**src/rtl/ram_loader.sv**
```systemverilog
// Byte-stream RAM loader: packs byte pairs into words, writes them to addresses 0..top,
// keeps a mod-256 checksum of accepted bytes and passes rd_addr through when not loading.
module ram_loader #(
    parameter int addr_width = 8,
    parameter int data_width = 12
) (
    input  logic                  clk,
    input  logic                  reset,
    input  logic                  start,
    input  logic [7:0]            byte_in,
    input  logic                  byte_valid,
    output logic                  byte_ready,
    input  logic [addr_width-1:0] rd_addr,
    output logic [addr_width-1:0] ram_addr,
    output logic [data_width-1:0] ram_din,
    output logic                  ram_we,
    output logic                  busy,
    output logic                  done,
    output logic [7:0]            checksum
);

    localparam logic [addr_width-1:0] last_addr = '1;

    typedef enum logic [2:0] {
        IDLE  = 3'd0,
        LO    = 3'd1,
        HI    = 3'd2,
        WRITE = 3'd3,
        DONE  = 3'd4
    } state_t;

    state_t                  state_reg;
    logic [addr_width-1:0]   load_addr_reg;
    logic [7:0]              lo_byte_reg;
    logic [data_width-1:0]   ram_din_reg;
    logic [7:0]              checksum_reg;
    logic                    ram_we_reg;
    logic                    busy_reg;
    logic                    done_reg;
    logic                    byte_ready_reg;
    logic                    accept;

    assign accept = byte_valid && byte_ready_reg;

    always_ff @(posedge clk) begin
        if (reset) begin
            state_reg      <= IDLE;
            load_addr_reg  <= '0;
            lo_byte_reg    <= 8'h00;
            ram_din_reg    <= '0;
            checksum_reg   <= 8'h00;
            ram_we_reg     <= 1'b0;
            busy_reg       <= 1'b0;
            done_reg       <= 1'b0;
            byte_ready_reg <= 1'b0;
        end else begin
            ram_we_reg <= 1'b0;
            case (state_reg)
                IDLE, DONE: begin
                    if (start) begin
                        load_addr_reg  <= '0;
                        checksum_reg   <= 8'h00;
                        done_reg       <= 1'b0;
                        busy_reg       <= 1'b1;
                        byte_ready_reg <= 1'b1;
                        state_reg      <= LO;
                    end
                end
                LO: begin
                    if (accept) begin
                        lo_byte_reg  <= byte_in;
                        checksum_reg <= checksum_reg + byte_in;
                        state_reg    <= HI;
                    end
                end
                HI: begin
                    // The high byte goes straight into the word register; only its low bits fit.
                    if (accept) begin
                        checksum_reg   <= checksum_reg + byte_in;
                        ram_din_reg    <= {byte_in[data_width-9:0], lo_byte_reg};
                        ram_we_reg     <= 1'b1;
                        byte_ready_reg <= 1'b0;
                        state_reg      <= WRITE;
                    end
                end
                WRITE: begin
                    if (load_addr_reg == last_addr) begin
                        done_reg  <= 1'b1;
                        busy_reg  <= 1'b0;
                        state_reg <= DONE;
                    end else begin
                        load_addr_reg  <= load_addr_reg + addr_width'(1);
                        byte_ready_reg <= 1'b1;
                        state_reg      <= LO;
                    end
                end
                default: begin
                    busy_reg       <= 1'b0;
                    byte_ready_reg <= 1'b0;
                    state_reg      <= IDLE;
                end
            endcase
        end
    end

    assign ram_addr   = busy_reg ? load_addr_reg : rd_addr;
    assign ram_din    = ram_din_reg;
    assign ram_we     = ram_we_reg;
    assign busy       = busy_reg;
    assign done       = done_reg;
    assign checksum   = checksum_reg;
    assign byte_ready = byte_ready_reg;

endmodule

```
**config.mk**
```make
export PLATFORM = asap7
export DESIGN_NAME = ram_loader
export DESIGN_NICKNAME = d
export VERILOG_FILES = /design/src/rtl/ram_loader.sv
export SDC_FILE = /design/constraint.sdc
export NUM_CORES = 1
export LEC_CHECK = 0
export BUFFER_PORTS_ARGS = -buffer_cell BUFx3_ASAP7_75t_R
export CORE_ASPECT_RATIO = 1.75
export CORE_MARGIN = 1
export CORE_UTILIZATION = 51
export CORNER = TC
export CTS_CLUSTER_SIZE = 24
export DETAILED_ROUTE_END_ITERATION = 8
export PLACE_DENSITY = 0.81
export SLEW_MARGIN = 20
export SYNTH_ARGS = -nofsm -noshare
export SYNTH_HDL_FRONTEND = slang
export SYNTH_SLANG_ARGS = --single-unit
```
**constraint.sdc**
```tcl
# times in ps, capacitances in fF
create_clock -name clk -period 330 [get_ports clk]
set_input_delay 33 -clock clk [delete_from_list [all_inputs] [get_ports clk]]
set_output_delay 33 -clock clk [all_outputs]
set_load 10 [all_outputs]
```
Yosys cells after proc, flatten, opt, wreduce, memory -nomap -nowiden
Index checks and enable logic that the tools add are counted.
{"block": "word_totals", "reg_bits": 43, "mem_bits_ro": 0, "latch_bits": 0, "inputBits": 20, "mem_bits_rw": 0, "out_inout_bits": 32, "memories": 0}
{"block": "op_classes", "n_shift": 0, "n_mux": 21, "n_reduce_logical": 15, "n_mul": 0, "add_sub_neg": 2, "n_eq_ne": 11, "magnitude_cmp": 0, "n_bitwise": 3, "div": 0}
{"cell": "$mux 8", "n": 4}
{"cell": "$pmux 8 s2", "n": 2}
{"cell": "$reduce_and 3->1", "n": 5}
{"cell": "$mux 3", "n": 4}
{"cell": "$pmux 3 s4", "n": 1}
{"cell": "$ne 2x2->1 const B", "n": 5}
{"cell": "$add 8x1->8 const B", "n": 1}
{"cell": "$add 8x8->8", "n": 1}
{"cell": "$eq 8x8->1 const B", "n": 1}
{"cell": "$mux 1", "n": 7}
{"cell": "$eq 3x2->1 const B", "n": 2}
{"cell": "$reduce_or 2->1", "n": 3}
{"cell": "$pmux 1 s4", "n": 1}
{"cell": "$reduce_and 2->1", "n": 2}
{"cell": "$reduce_and 4->1", "n": 1}
{"cell": "$reduce_bool 2->1", "n": 2}
{"cell": "$eq 3x1->1 const B", "n": 1}
{"cell": "$eq 3x3->1 const B", "n": 1}
{"cell": "$logic_not 3->1", "n": 1}
{"cell": "$not 1->1", "n": 3}
{"cell": "$pmux 1 s3", "n": 1}
{"cell": "$ne 2x1->1 const B", "n": 1}
{"cell": "$pmux 1 s2", "n": 1}
{"cell": "$logic_and 1x1->1", "n": 1}

Logic depth before layout (Yosys ltp)
Gate-level depths: netlist of the first run.
{"block": "depth", "depth_word": 4, "mapped_depth": 10, "depth_no_buf": 10}

Worst setup path after synthesis of the first run
OpenSTA, ideal clock, no wires.
{"block": "synth_path", "path_type": "reg2reg", "start": "reg checksum_reg[0], in the netlist checksum[0]", "end": "reg checksum_reg[6], in the netlist checksum[6]", "setup_ps": 19.9, "stages_incl_launch_ff": 11, "n_path_buf": 0, "synth_period_minus_slack_ps": 390.2, "arrival_ps": 370.3, "required_time_ps": 310.1, "setup_slack_ps": -60.2, "cell_sequence": "DFFHQNx1 -> INVx1 -> AND2x2 -> FAx1 -> INVx1 -> MAJx2 -> AO221x1 -> OA211x2 -> XNOR2x2 -> AND3x1 -> OA31x2"}
{"block": "synth_via", "elab_chain_len": 3}
{"element": "from (decl)", "line": "36", "text": "logic [7:0] checksum_reg;"}
{"element": "from (signal assigned)", "line": "72", "text": "checksum_reg <= checksum_reg + byte_in;"}
{"element": "from (signal assigned)", "line": "79", "text": "checksum_reg <= checksum_reg + byte_in;"}
{"element": "$add 8x8->8", "line": "72, 79"}
{"element": "$mux 8", "line": "70, 78"}
{"element": "$pmux 8 s2", "line": "58", "text": "case (state_reg)"}
No other way between the ends. The select of a mux whose other input is x is not followed.
A chain may end at the register's enable or synchronous reset.

Final worst setup path of the first run
Same ends and word-level chain as after synthesis.

==> results.md, run 1 <==
* Avg Inst Size Synth at about 0.12 sq um
* Peak VDD IR at 0.00318 V
* Via density at slightly above 6
* Hold Crit Start: reset
* CP max stage delay at roughly 65 ps
* CTS buffer count at 5
* Via Count at approximately 2600
* Num ports at 52
* Die width at a little over 8 um
* Cell taking the most area after synthesis: DFFHQNx1
* Final Hold Fails at 0
* Type of origin of the critical path: flop
* Chip height at about 13 um
* Crit Path Max Fanout at 2
* Worst reg2reg startpoint: checksum[0]$_SDFFE_PP0P_
* Max-Cap Viols at 0
* Placement Rows at 40
* Share of layout cells above drive strength 1 at ~45%
* Vias in the first global route at roughly 2700
* DRC viols at 0
* Register bit total from synthesis at between 40 and 50
* Final HPWL DP at ~530 um
* GPL Wtd Cong at 0.529
* Synthesis-to-layout area growth at 21.8%
* Pin count of the biggest net entering global routing at 22
* Worst EP required at ~380 ps
* Nets at about 370
* Final core utilization at between 60% and 70%
* Crit Path Class: reg2reg
* DP Area at between 40 and 50 sq um
* First-pass DRT Iterations at 3
* Status: finished, final reports clean
* Netlist cell types at 33
* Worst slew margin at 57.0%
* Synthesized Nets at roughly 310
* Slew @ Worst Pin at approximately 140 ps
* Ranking of synthesized cells by area: DFFHQNx1 35%, OA211x2 8.5%, NAND2x1 7.9%
* Core area at between 60 and 70 sq um
* Clk pin slew, worst setup/hold paths at approximately 24 ps
* Async SR Flop Fraction at 0%
* Yosys warnings at 1
* Hold Crit Class: in2reg
* Clock skew at roughly 3.2 ps
* CTS Hold Buffers Added at 0
* Synth top cells by count: 43 x DFFHQNx1, 43 x INVx1, 32 x NAND2x1
* CTS Sinks at 43
* Initial core utilization at a little over half
* P per Cell Area at between 8000 and 9000 nW/um^2
* First-pass GRT wire length at approximately 1100 um
* WL final at between 600 and 700 um
* Max Slew Vio Count at 0
* GRT overflow at 0
* Worst skew pair latency at 57 ps
* CTS tree: built
* Post-layout minimum cycle time at around 330 ps
* Syn Std Cell Area at 35.6 sq um
* Global Route Usage Sum at 8.05%
* Drt wl/cell at between 1.5 and 2 um
* Synth Flop Type: DFFHQNx1
* Final Instance Area at approximately 43 sq um
* Sequential fraction of the synthesis area at approximately a third
* I/O Buffers at between 50 and 60
* Arrival time worst endpoint at approximately 370 ps
* Iteration-0 DRC Markers at between 50 and 60
* Clk buf depth at 2
* Crit-path cells: INVx3, AND2x4, FAx1, INVx1, MAJx2, AO221x1, OA211x2, XNOR2x2, AND3x1, OA31x2
* Antenna diode count at 0
* Post-route ant nets at 0
* Crit path capture type: flop
* Worst Setup SP: checksum[0]$_SDFFE_PP0P_
* P_leak at between 40 and 50 nW
* Worst path slowest cell: DFFHQNx1
* RSZ-0062 raised after global routing: yes
* Post-Syn Instances at between 200 and 300
* CTS HTree Levels at 2
* Post-synth top area share at between 30% and 40%
* Max frequency at approximately 3 GHz
* Period utilisation layout at ~100%
* Die area at ~110 sq um
* Setup violations, final at 0
* Root buffer cell: BUFx4
* Max reg flops at 12
routing by layer:
| metal | track usage [%] | wire (um) | part of all wire (%) | vias up |
|---|---|---|---|---|
| M7 | 0 | 0 | 0 | - |
| M6 | 0 | 0 | 0 | 0 |
| M5 | 2.94 | 27 | 4.0 | 0 |
| M4 | 2.95 | 50 | 7.4 | 32 |
| M3 | 19.3 | 378 | 56 | 110 |
| M2 | 13.5 | 218 | 32 | 1394 |
| M1 | - | - | - | 1099 |
path summary, 6_finish.rpt:
check / end / slack [ps] / cells past startpoint
max reg2reg: checksum[6]$_SDFFE_PP0P_ / 2 / 10
min reg2reg: done$_SDFFE_PP0P_ / 59 / 1
min: load_addr_reg[1]$_SDFFE_PP0P_ / 0.7 / 2
max: checksum[6]$_SDFFE_PP0P_ / 2 / 10
per-stage QoR:
stage	std cells	total power [mW]	hold WS [ps]	TNS, ps	setup slack (ps)
floorplan	293	0.261	42.1	-26.8	-26.8
global placement	422	0.284	59.6	0	2.47
detailed placement	422	0.285	59.0	-0.843	-0.843
CTS	430	0.377	1.37	0	1.17
global route	431	0.385	0.707	-3.39	-3.39
finish	431	0.376	0.709	0	1.54
power by group:
group	internal, mW	switching (mW)	total [mW]
Combinational	0.0462	0.0632	0.109
Sequential	0.162	0.00724	0.169
Clock	0.0469	0.0501	0.0970
cell usage in the layout, fill, tap and decap left out, drive strengths merged, types with 2 or more instances in the layout:
cell type / n
AO21: 12
AND2: 14
NAND2: 32
AND4: 3
NOR2: 17
OR2: 8
BUF: 71
AO221: 3
AO22: 2
DFFHQN: 43
NOR3: 2
MAJ: 5
OR3: 12
XNOR2: 5
INV: 44
OA211: 26
OR4: 2
AOI21: 6
OA21: 20
AND3: 13
cell families after synthesis:
family,synth area share [%]
simple gates,26.3
compound gates,24.8
buf+inv,8.60
flops,35.2
xor+xnor,2.70
fa+ha+maj,2.42
layout make-up:
cell class	instances	area, sq um
multi-input combinational	193	20.0
inverter	43	1.92
fill	402	24.3
timing repair buffer	64	5.60
sequential	43	12.5
tap	80	2.33
clock inverter	1	0.0729
clock buffer	7	0.831
what timing repair did:
item,CTS,global route
setup buffers,0,1
gates resized for setup,0,0
endpoints found under the setup margin,0,1
critical path, delay by kind of cell, from the launching register on:
kind	cells	cell delay (ps)
compound gates	3	93
fa+ha+maj	2	54
flops	1	65
simple gates	2	47
buf+inv	2	25
xor+xnor	1	32
Note: power is estimated with default switching activity, not from simulation.
==> inputs of run 2 (changes only) <==
==> config.mk (replaced) <==
export PLATFORM = asap7
export DESIGN_NAME = ram_loader
export DESIGN_NICKNAME = d
export VERILOG_FILES = /design/src/rtl/ram_loader.sv
export SDC_FILE = /design/constraint.sdc
export NUM_CORES = 1
export LEC_CHECK = 0
export CORE_ASPECT_RATIO = 1.75
export CORE_MARGIN = 0.75
export CORE_UTILIZATION = 58
export CORNER = TC
export CTS_BUF_LIST = BUFx2_ASAP7_75t_R
export CTS_CLUSTER_SIZE = 24
export DETAILED_ROUTE_END_ITERATION = 8
export DONT_BUFFER_PORTS = 1
export PLACE_DENSITY = 0.82
export SLEW_MARGIN = 20
export SYNTH_ARGS = -nofsm -noshare
export SYNTH_HDL_FRONTEND = slang
export SYNTH_SLANG_ARGS = --single-unit
==> run 2 against run 1 <==
  * The flow now finishes with violations (negative setup slack)
  * Clock power down 26%
  * First-iteration DRC count down 1.8%
  * Die area is 19% lower
  * Register-to-register slack got worse by 3 ps
  * Largest power group unchanged
  * Utilization is 2.5 points higher
  * Combinational power down 8%
  * Final area decreased by 7.2%
  * Hold slack gained 2.2 ps
  * Non-clock buffer count shrank 28
  * Sequential share of layout area rose by 2.2 points
==> results.md, run 2 (same netlist as run 1, synthesis figures left out) <==
* Hold Crit Start: reset (unchanged)
* Synthesis-to-layout area growth at 13.0% (was 21.8%)
* Max-Cap Viols at 0 (unchanged)
* Max reg flops at 12 (unchanged)
* I/O Buffers at 0 (was 51)
* Period utilisation layout at 100% (was 99.5%)
* Commonest non-fill, non-tap cell in the layout: DFFHQNx1 (was BUFx3)
* Via Count at 2588 (was 2635)
* Non-Filler Instances at 399 (was 431)
* Antenna diode count at 0 (unchanged)
* Worst EP required at 374 ps (was 376 ps)
* Failing checks: negative setup slack
* Final Hold Fails at 0 (unchanged)
* Final HPWL DP at 483 um (was 535 um)
* Post-layout minimum cycle time at 332 ps (was 328 ps)
* Peak VDD IR at 0.00557 V (was 0.00318 V)
* Initial core utilization at 58.9% (was 52.6%)
* Setup violations, final at 1 (was 0)
* Worst reg2reg startpoint: checksum[0]$_SDFFE_PP0P_ (unchanged)
* Worst slack, placed at -0.161 ps (was -0.843 ps)
* First-pass GRT wire length at 1030 um (was 1120 um)
* CTS HTree Levels at 2 (unchanged)
* Hold Crit Class: in2reg (unchanged)
* CTS Sinks at 43 (unchanged)
* Num ports at 52 (unchanged)
* Drt wl/cell at 1.59 um (was 1.57 um)
* CTS buffer count at 5 (unchanged)
* Vias in the first global route at 2413 (was 2684)
* Die width at 7.42 um (was 8.31 um)
* Max frequency at 3.02 GHz (was 3.04 GHz)
* Core area at 60.4 sq um (was 67.7 sq um)
* CTS tree: built (unchanged)
* DRC viols at 0 (unchanged)
* Clk pin slew, worst setup/hold paths at 39 ps (was 24 ps)
* # fillers at 330 (was 402)
* Chip height at 11.9 um (was 13.1 um)
* Root buffer cell: BUFx2 (was BUFx4)
* Share of layout cells above drive strength 1 at 39.9% (was 44.7%)
* Nets at 343 (was 371)
* Crit Path Class: reg2reg (unchanged)
* Pin count of the biggest net entering global routing at 28 (was 22)
* Post-route ant nets at 0 (unchanged)
* Clk buf depth at 2 (unchanged)
* Worst skew pair latency at 55 ps (was 57 ps)
* Fin Hold WS at 2.90 ps (was 0.709 ps)
* RSZ-0062 raised after global routing: yes (unchanged)
* P per Cell Area at 8440 nW/um^2 (was 8660 nW/um^2)
* GRT overflow at 0 (unchanged)
* Max Slew Vio Count at 0 (unchanged)
* Clock skew at 4.80 ps (was 3.19 ps)
* Resize count post-CTS at 0 (unchanged)
* Worst Setup SP: checksum[0]$_SDFFE_PP0P_ (unchanged)
* Die area at 88.0 sq um (was 108 sq um)
* Via density at 6.49 (was 6.11)
* P_leak at 37.4 nW (was 43.1 nW)
* Status: complete, but fails checks (was finished, final reports clean)
* Setup TNS at -1.62 ps (was 0 ps)
* Global Route Usage Sum at 9.10% (was 8.05%)
* Worst slew margin at 58.6% (was 57.0%)
* Type of origin of the critical path: flop (unchanged)
* Most frequent cells in the layout: 43 x DFFHQNx1, 41 x INVx1, 32 x NAND2x1, 26 x OA211x2, 22 x BUFx2 (was 64 x BUFx3, 43 x DFFHQNx1, 41 x INVx1, 32 x NAND2x1, 26 x OA211x2)
* Setup WS post-layout at -1.62 ps (was 1.54 ps)
* Slew @ Worst Pin at 133 ps (was 138 ps)
* Arrival time worst endpoint at 376 ps (was 374 ps)
* Crit Path Max Fanout at 2 (unchanged)
* Iteration-0 DRC Markers at 56 (was 57)
* WL final at 635 um (was 675 um)
* Placed insts at 374 (was 422)
* Crit path capture type: flop (unchanged)
* GPL Wtd Cong at 0.495 (was 0.529)
* Placement Rows at 38 (was 40)
* First-pass DRT Iterations at 4 (was 3)
[run 2: cell types whose count changed in the layout (fill, tap and decap cells not counted)]
| cell | delta |
|---|---|
| BUFx3 | -44 |
| BUFx10 | -1 |
| BUFx4f | -1 |
| BUFx4 | -5 |
| INVx3 | +1 |
| BUFx2 | +22 |
[run 2: report_power, final]
part           internal, mW  switching, mW
registers             0.161        0.00626
clock network        0.0210         0.0506
logic                0.0396         0.0608
total                 0.222          0.118
[run 2: area by class of cell]
cell class,instances,area [sq um],area share (%)
Timing Repair Buffer,36,2.92,7.25
Inverter,43,1.92,4.78
Tap cell,76,2.22,5.51
Clock inverter,2,0.146,0.362
Sequential cell,43,12.5,31.2
Multi-Input combinational cell,193,20.0,49.8
Clock buffer,6,0.437,1.09
[run 2: worst max-delay path, stage by stage, from the launching register on]
cell,delay (ps)
DFFHQNx1,67
INVx3,11
AND2x4,21
FAx1,25
INVx1,15
MAJx2,30
AO221x1,28
OA211x2,35
XNOR2x2,32
AND3x1,26
OA31x2,29
[run 2: repair_timing]
item / in CTS / in global routing
setup buffers: 1 / 0
hold buffers: 9 / 7
setup endpoints to repair: 1 / 1
pin swaps: 1 / 0
endpoints found under the hold margin: 25 / 7
[run 2: per-stage QoR]
stage                     instance area [sq um]  util [%]  power (mW)
after floorplan                            35.7         -       0.261
after global placement                     38.4      63.6       0.269
after detailed placement                   38.4      63.6       0.270
after CTS                                  39.7      65.8       0.338
after global routing                       40.2      66.6       0.349
final                                      40.2      66.6       0.340
[run 2: path summary, 6_finish.rpt]
path	end	slack, ps	cells past startpoint
max reg2reg	checksum[6]$_SDFFE_PP0P_	-2	10
max	checksum[6]$_SDFFE_PP0P_	-2	10
min	checksum[5]$_SDFFE_PP0P_	3	3
min reg2reg	done$_SDFFE_PP0P_	59	1
[run 2: routing by layer]
metal | vias to the layer above | routed length, um | GRT usage (%)
M5 | 0 | 27 | 3.18
M6 | 0 | 0 | 0
M1 | 1043 | - | -
M3 | 147 | 352 | 21.6
M7 | - | 0 | 0
M2 | 1367 | 202 | 16.1
M4 | 31 | 53 | 3.16
==> inputs of run 3 (changes only) <==
--- a/config.mk
+++ b/config.mk
@@ -7,13 +7,13 @@
 export LEC_CHECK = 0
 export CORE_ASPECT_RATIO = 1.75
 export CORE_MARGIN = 0.75
-export CORE_UTILIZATION = 58
+export CORE_UTILIZATION = 45
 export CORNER = TC
 export CTS_BUF_LIST = BUFx2_ASAP7_75t_R
 export CTS_CLUSTER_SIZE = 24
 export DETAILED_ROUTE_END_ITERATION = 8
 export DONT_BUFFER_PORTS = 1
-export PLACE_DENSITY = 0.82
+export PLACE_DENSITY = 0.67
 export SLEW_MARGIN = 20
 export SYNTH_ARGS = -nofsm -noshare
 export SYNTH_HDL_FRONTEND = slang
==> run 3 against run 2 <==
  * The run now ends clean
  * Global-route usage decreased by 1.3 points
  * Combinational power about the same
  * Fmax increased by 1.1%
  * Via count decreased by 2.1%
  * Register-to-register slack improved by 4 ps
  * Die area increased by 24%
  * Flip-flop and latch count unchanged
  * Critical path type unchanged
  * Critical endpoint unchanged
  * Largest power group unchanged
==> results.md, run 3 (same netlist as run 1, synthesis figures left out) <==
* Status: finished, final reports clean (was complete, but fails checks)
* Worst Setup SP: checksum[0]$_SDFFE_PP0P_ (unchanged)
* First-pass GRT wire length at 1090 um (was 1030 um)
* GRT overflow at 0 (unchanged)
* Slew @ Worst Pin at 132 ps (was 133 ps)
* Clock skew at 6.48 ps (was 4.80 ps)
* CTS Sinks at 43 (unchanged)
* Post-layout minimum cycle time at 328 ps (was 332 ps)
* Max reg flops at 12 (unchanged)
* P_leak at 36.8 nW (was 37.4 nW)
* Via Count at 2534 (was 2588)
* Setup violations, final at 0 (was 1)
* Chip height at 13.3 um (was 11.9 um)
* Pin count of the biggest net entering global routing at 22 (was 28)
* Worst slew margin at 58.8% (was 58.6%)
* RSZ-0062 raised after global routing: yes (unchanged)
* Antenna diode count at 0 (unchanged)
* P per Cell Area at 8420 nW/um^2 (was 8440 nW/um^2)
* Resize count post-CTS at 0 (unchanged)
* Global Route Usage Sum at 7.76% (was 9.10%)
* Clk pin slew, worst setup/hold paths at 41 ps (was 39 ps)
* DP Area at 38.7 sq um (was 38.4 sq um)
* I/O Buffers at 0 (unchanged)
* Placed insts at 384 (was 374)
* Synthesis-to-layout area growth at 12.5% (was 13.0%)
* Initial core utilization at 45.8% (was 58.9%)
* # fillers at 441 (was 330)
* Pwr Total at 0.337 mW (was 0.340 mW)
* CTS buffer count at 5 (unchanged)
* Arrival time worst endpoint at 371 ps (was 376 ps)
* Worst skew pair latency at 57 ps (was 55 ps)
* Fin Hold WS at 2.72 ps (was 2.90 ps)
* CTS HTree Levels at 2 (unchanged)
* Type of origin of the critical path: flop (unchanged)
* Vias in the first global route at 2442 (was 2413)
* Max-Cap Viols at 0 (unchanged)
* Die area at 109 sq um (was 88.0 sq um)
* Crit path capture type: flop (unchanged)
* Root buffer cell: BUFx2 (unchanged)
* Nets at 337 (was 343)
* DRC viols at 0 (unchanged)
* Period utilisation layout at 99.4% (was 100%)
* CTS tree: built (unchanged)
* First-pass DRT Iterations at 4 (unchanged)
* Max frequency at 3.05 GHz (was 3.02 GHz)
* Worst reg2reg startpoint: checksum[0]$_SDFFE_PP0P_ (unchanged)
* Most frequent cells in the layout: 43 x DFFHQNx1, 41 x INVx1, 32 x NAND2x1, 26 x OA211x2, 20 x OA21x2 (was 43 x DFFHQNx1, 41 x INVx1, 32 x NAND2x1, 26 x OA211x2, 22 x BUFx2)
* Placement Rows at 43 (was 38)
* Commonest non-fill, non-tap cell in the layout: DFFHQNx1 (unchanged)
* Crit Path Max Fanout at 2 (unchanged)
* Via density at 6.29 (was 6.49)
* Max Slew Vio Count at 0 (unchanged)
* Post-route ant nets at 0 (unchanged)
* Final HPWL DP at 502 um (was 483 um)
* Iteration-0 DRC Markers at 52 (was 56)
* Peak VDD IR at 0.00219 V (was 0.00557 V)
* WL final at 663 um (was 635 um)
* Clk buf depth at 2 (unchanged)
* Crit Path Class: reg2reg (unchanged)
* Final Hold Fails at 0 (unchanged)
* Non-Filler Instances at 403 (was 399)
* Die width at 8.22 um (was 7.42 um)
* Drt wl/cell at 1.65 um (was 1.59 um)
* Worst EP required at 374 ps (about the same)
* Share of layout cells above drive strength 1 at 38.8% (was 39.9%)
* Postcts setup bufs at 0 (was 1)
* Hold Crit Class: in2reg (unchanged)
* Final Instance Area at 40.1 sq um (was 40.2 sq um)
* Num ports at 52 (unchanged)
* Hold Crit Start: reset (unchanged)
* GPL Wtd Cong at 0.520 (was 0.495)
* Core area at 77.7 sq um (was 60.4 sq um)
==> run 3: cell count changes in the layout (fill, tap and decap cells not counted) <==
| cell | change |
|---|---|
| BUFx2 | -4 |
| BUFx3 | -1 |
| INVx2 | +1 |
| INVx3 | -2 |
==> run 3: final cells by class <==
type                    count  area, sq um  area share (%)
well taps                  86         2.51            6.26
clock buffers               7        0.510            1.27
flip-flops and latches     43         12.5            31.3
multi-input cells         193         20.0            50.1
inverters                  43         1.92            4.81
clock inverters             1       0.0583           0.146
repair buffers             30         2.46            6.15
==> run 3: repair_timing <==
item / CTS / global route
setup endpoints to repair: 0 / 1
hold buffers: 9 / 2
hold endpoints to repair: 23 / 2
==> run 3: worst paths after layout <==
path | end | slack [ps] | depth (start not counted)
hold reg to reg | done$_SDFFE_PP0P_ | 60 | 1
setup reg to reg | checksum[6]$_SDFFE_PP0P_ | 2 | 10
setup / recovery | checksum[6]$_SDFFE_PP0P_ | 2 | 10
hold / removal | load_addr_reg[1]$_SDFFE_PP0P_ | 3 | 2
==> run 3: stage by stage <==
step / setup TNS [ps] / util [%] / setup WS [ps]
after floorplan: -26.8 / - / -26.8
after CTS: 0 / 51.3 / 0.0891
after global routing: -7.55 / 51.5 / -7.55
after global placement: 0 / 49.8 / 4.02
final: 0 / 51.5 / 2.13
after detailed placement: 0 / 49.8 / 2.30
==> run 3: power by group <==
part | total (mW) | switching, mW | internal [mW]
logic | 0.0979 | 0.0595 | 0.0383
clock network | 0.0707 | 0.0486 | 0.0221
registers | 0.169 | 0.00724 | 0.161
total | 0.337 | 0.115 | 0.222
==> run 3: layer usage <==
metal	vias up	wire (um)	global-route usage, %
M7	-	0	0
M6	0	0	0
M5	0	28	3.18
M1	1031	-	-
M2	1342	236	14.4
M3	130	347	17.3
M4	31	50	2.64
==> run 3: critical path, stage by stage, from the launching register on <==
cell and delay (ps):
DFFHQNx1 66, INVx3 11, AND2x4 20, FAx1 25
INVx1 13, MAJx2 29, AO221x1 29, OA211x2 35
XNOR2x2 32, AND3x1 27, OA31x2 29
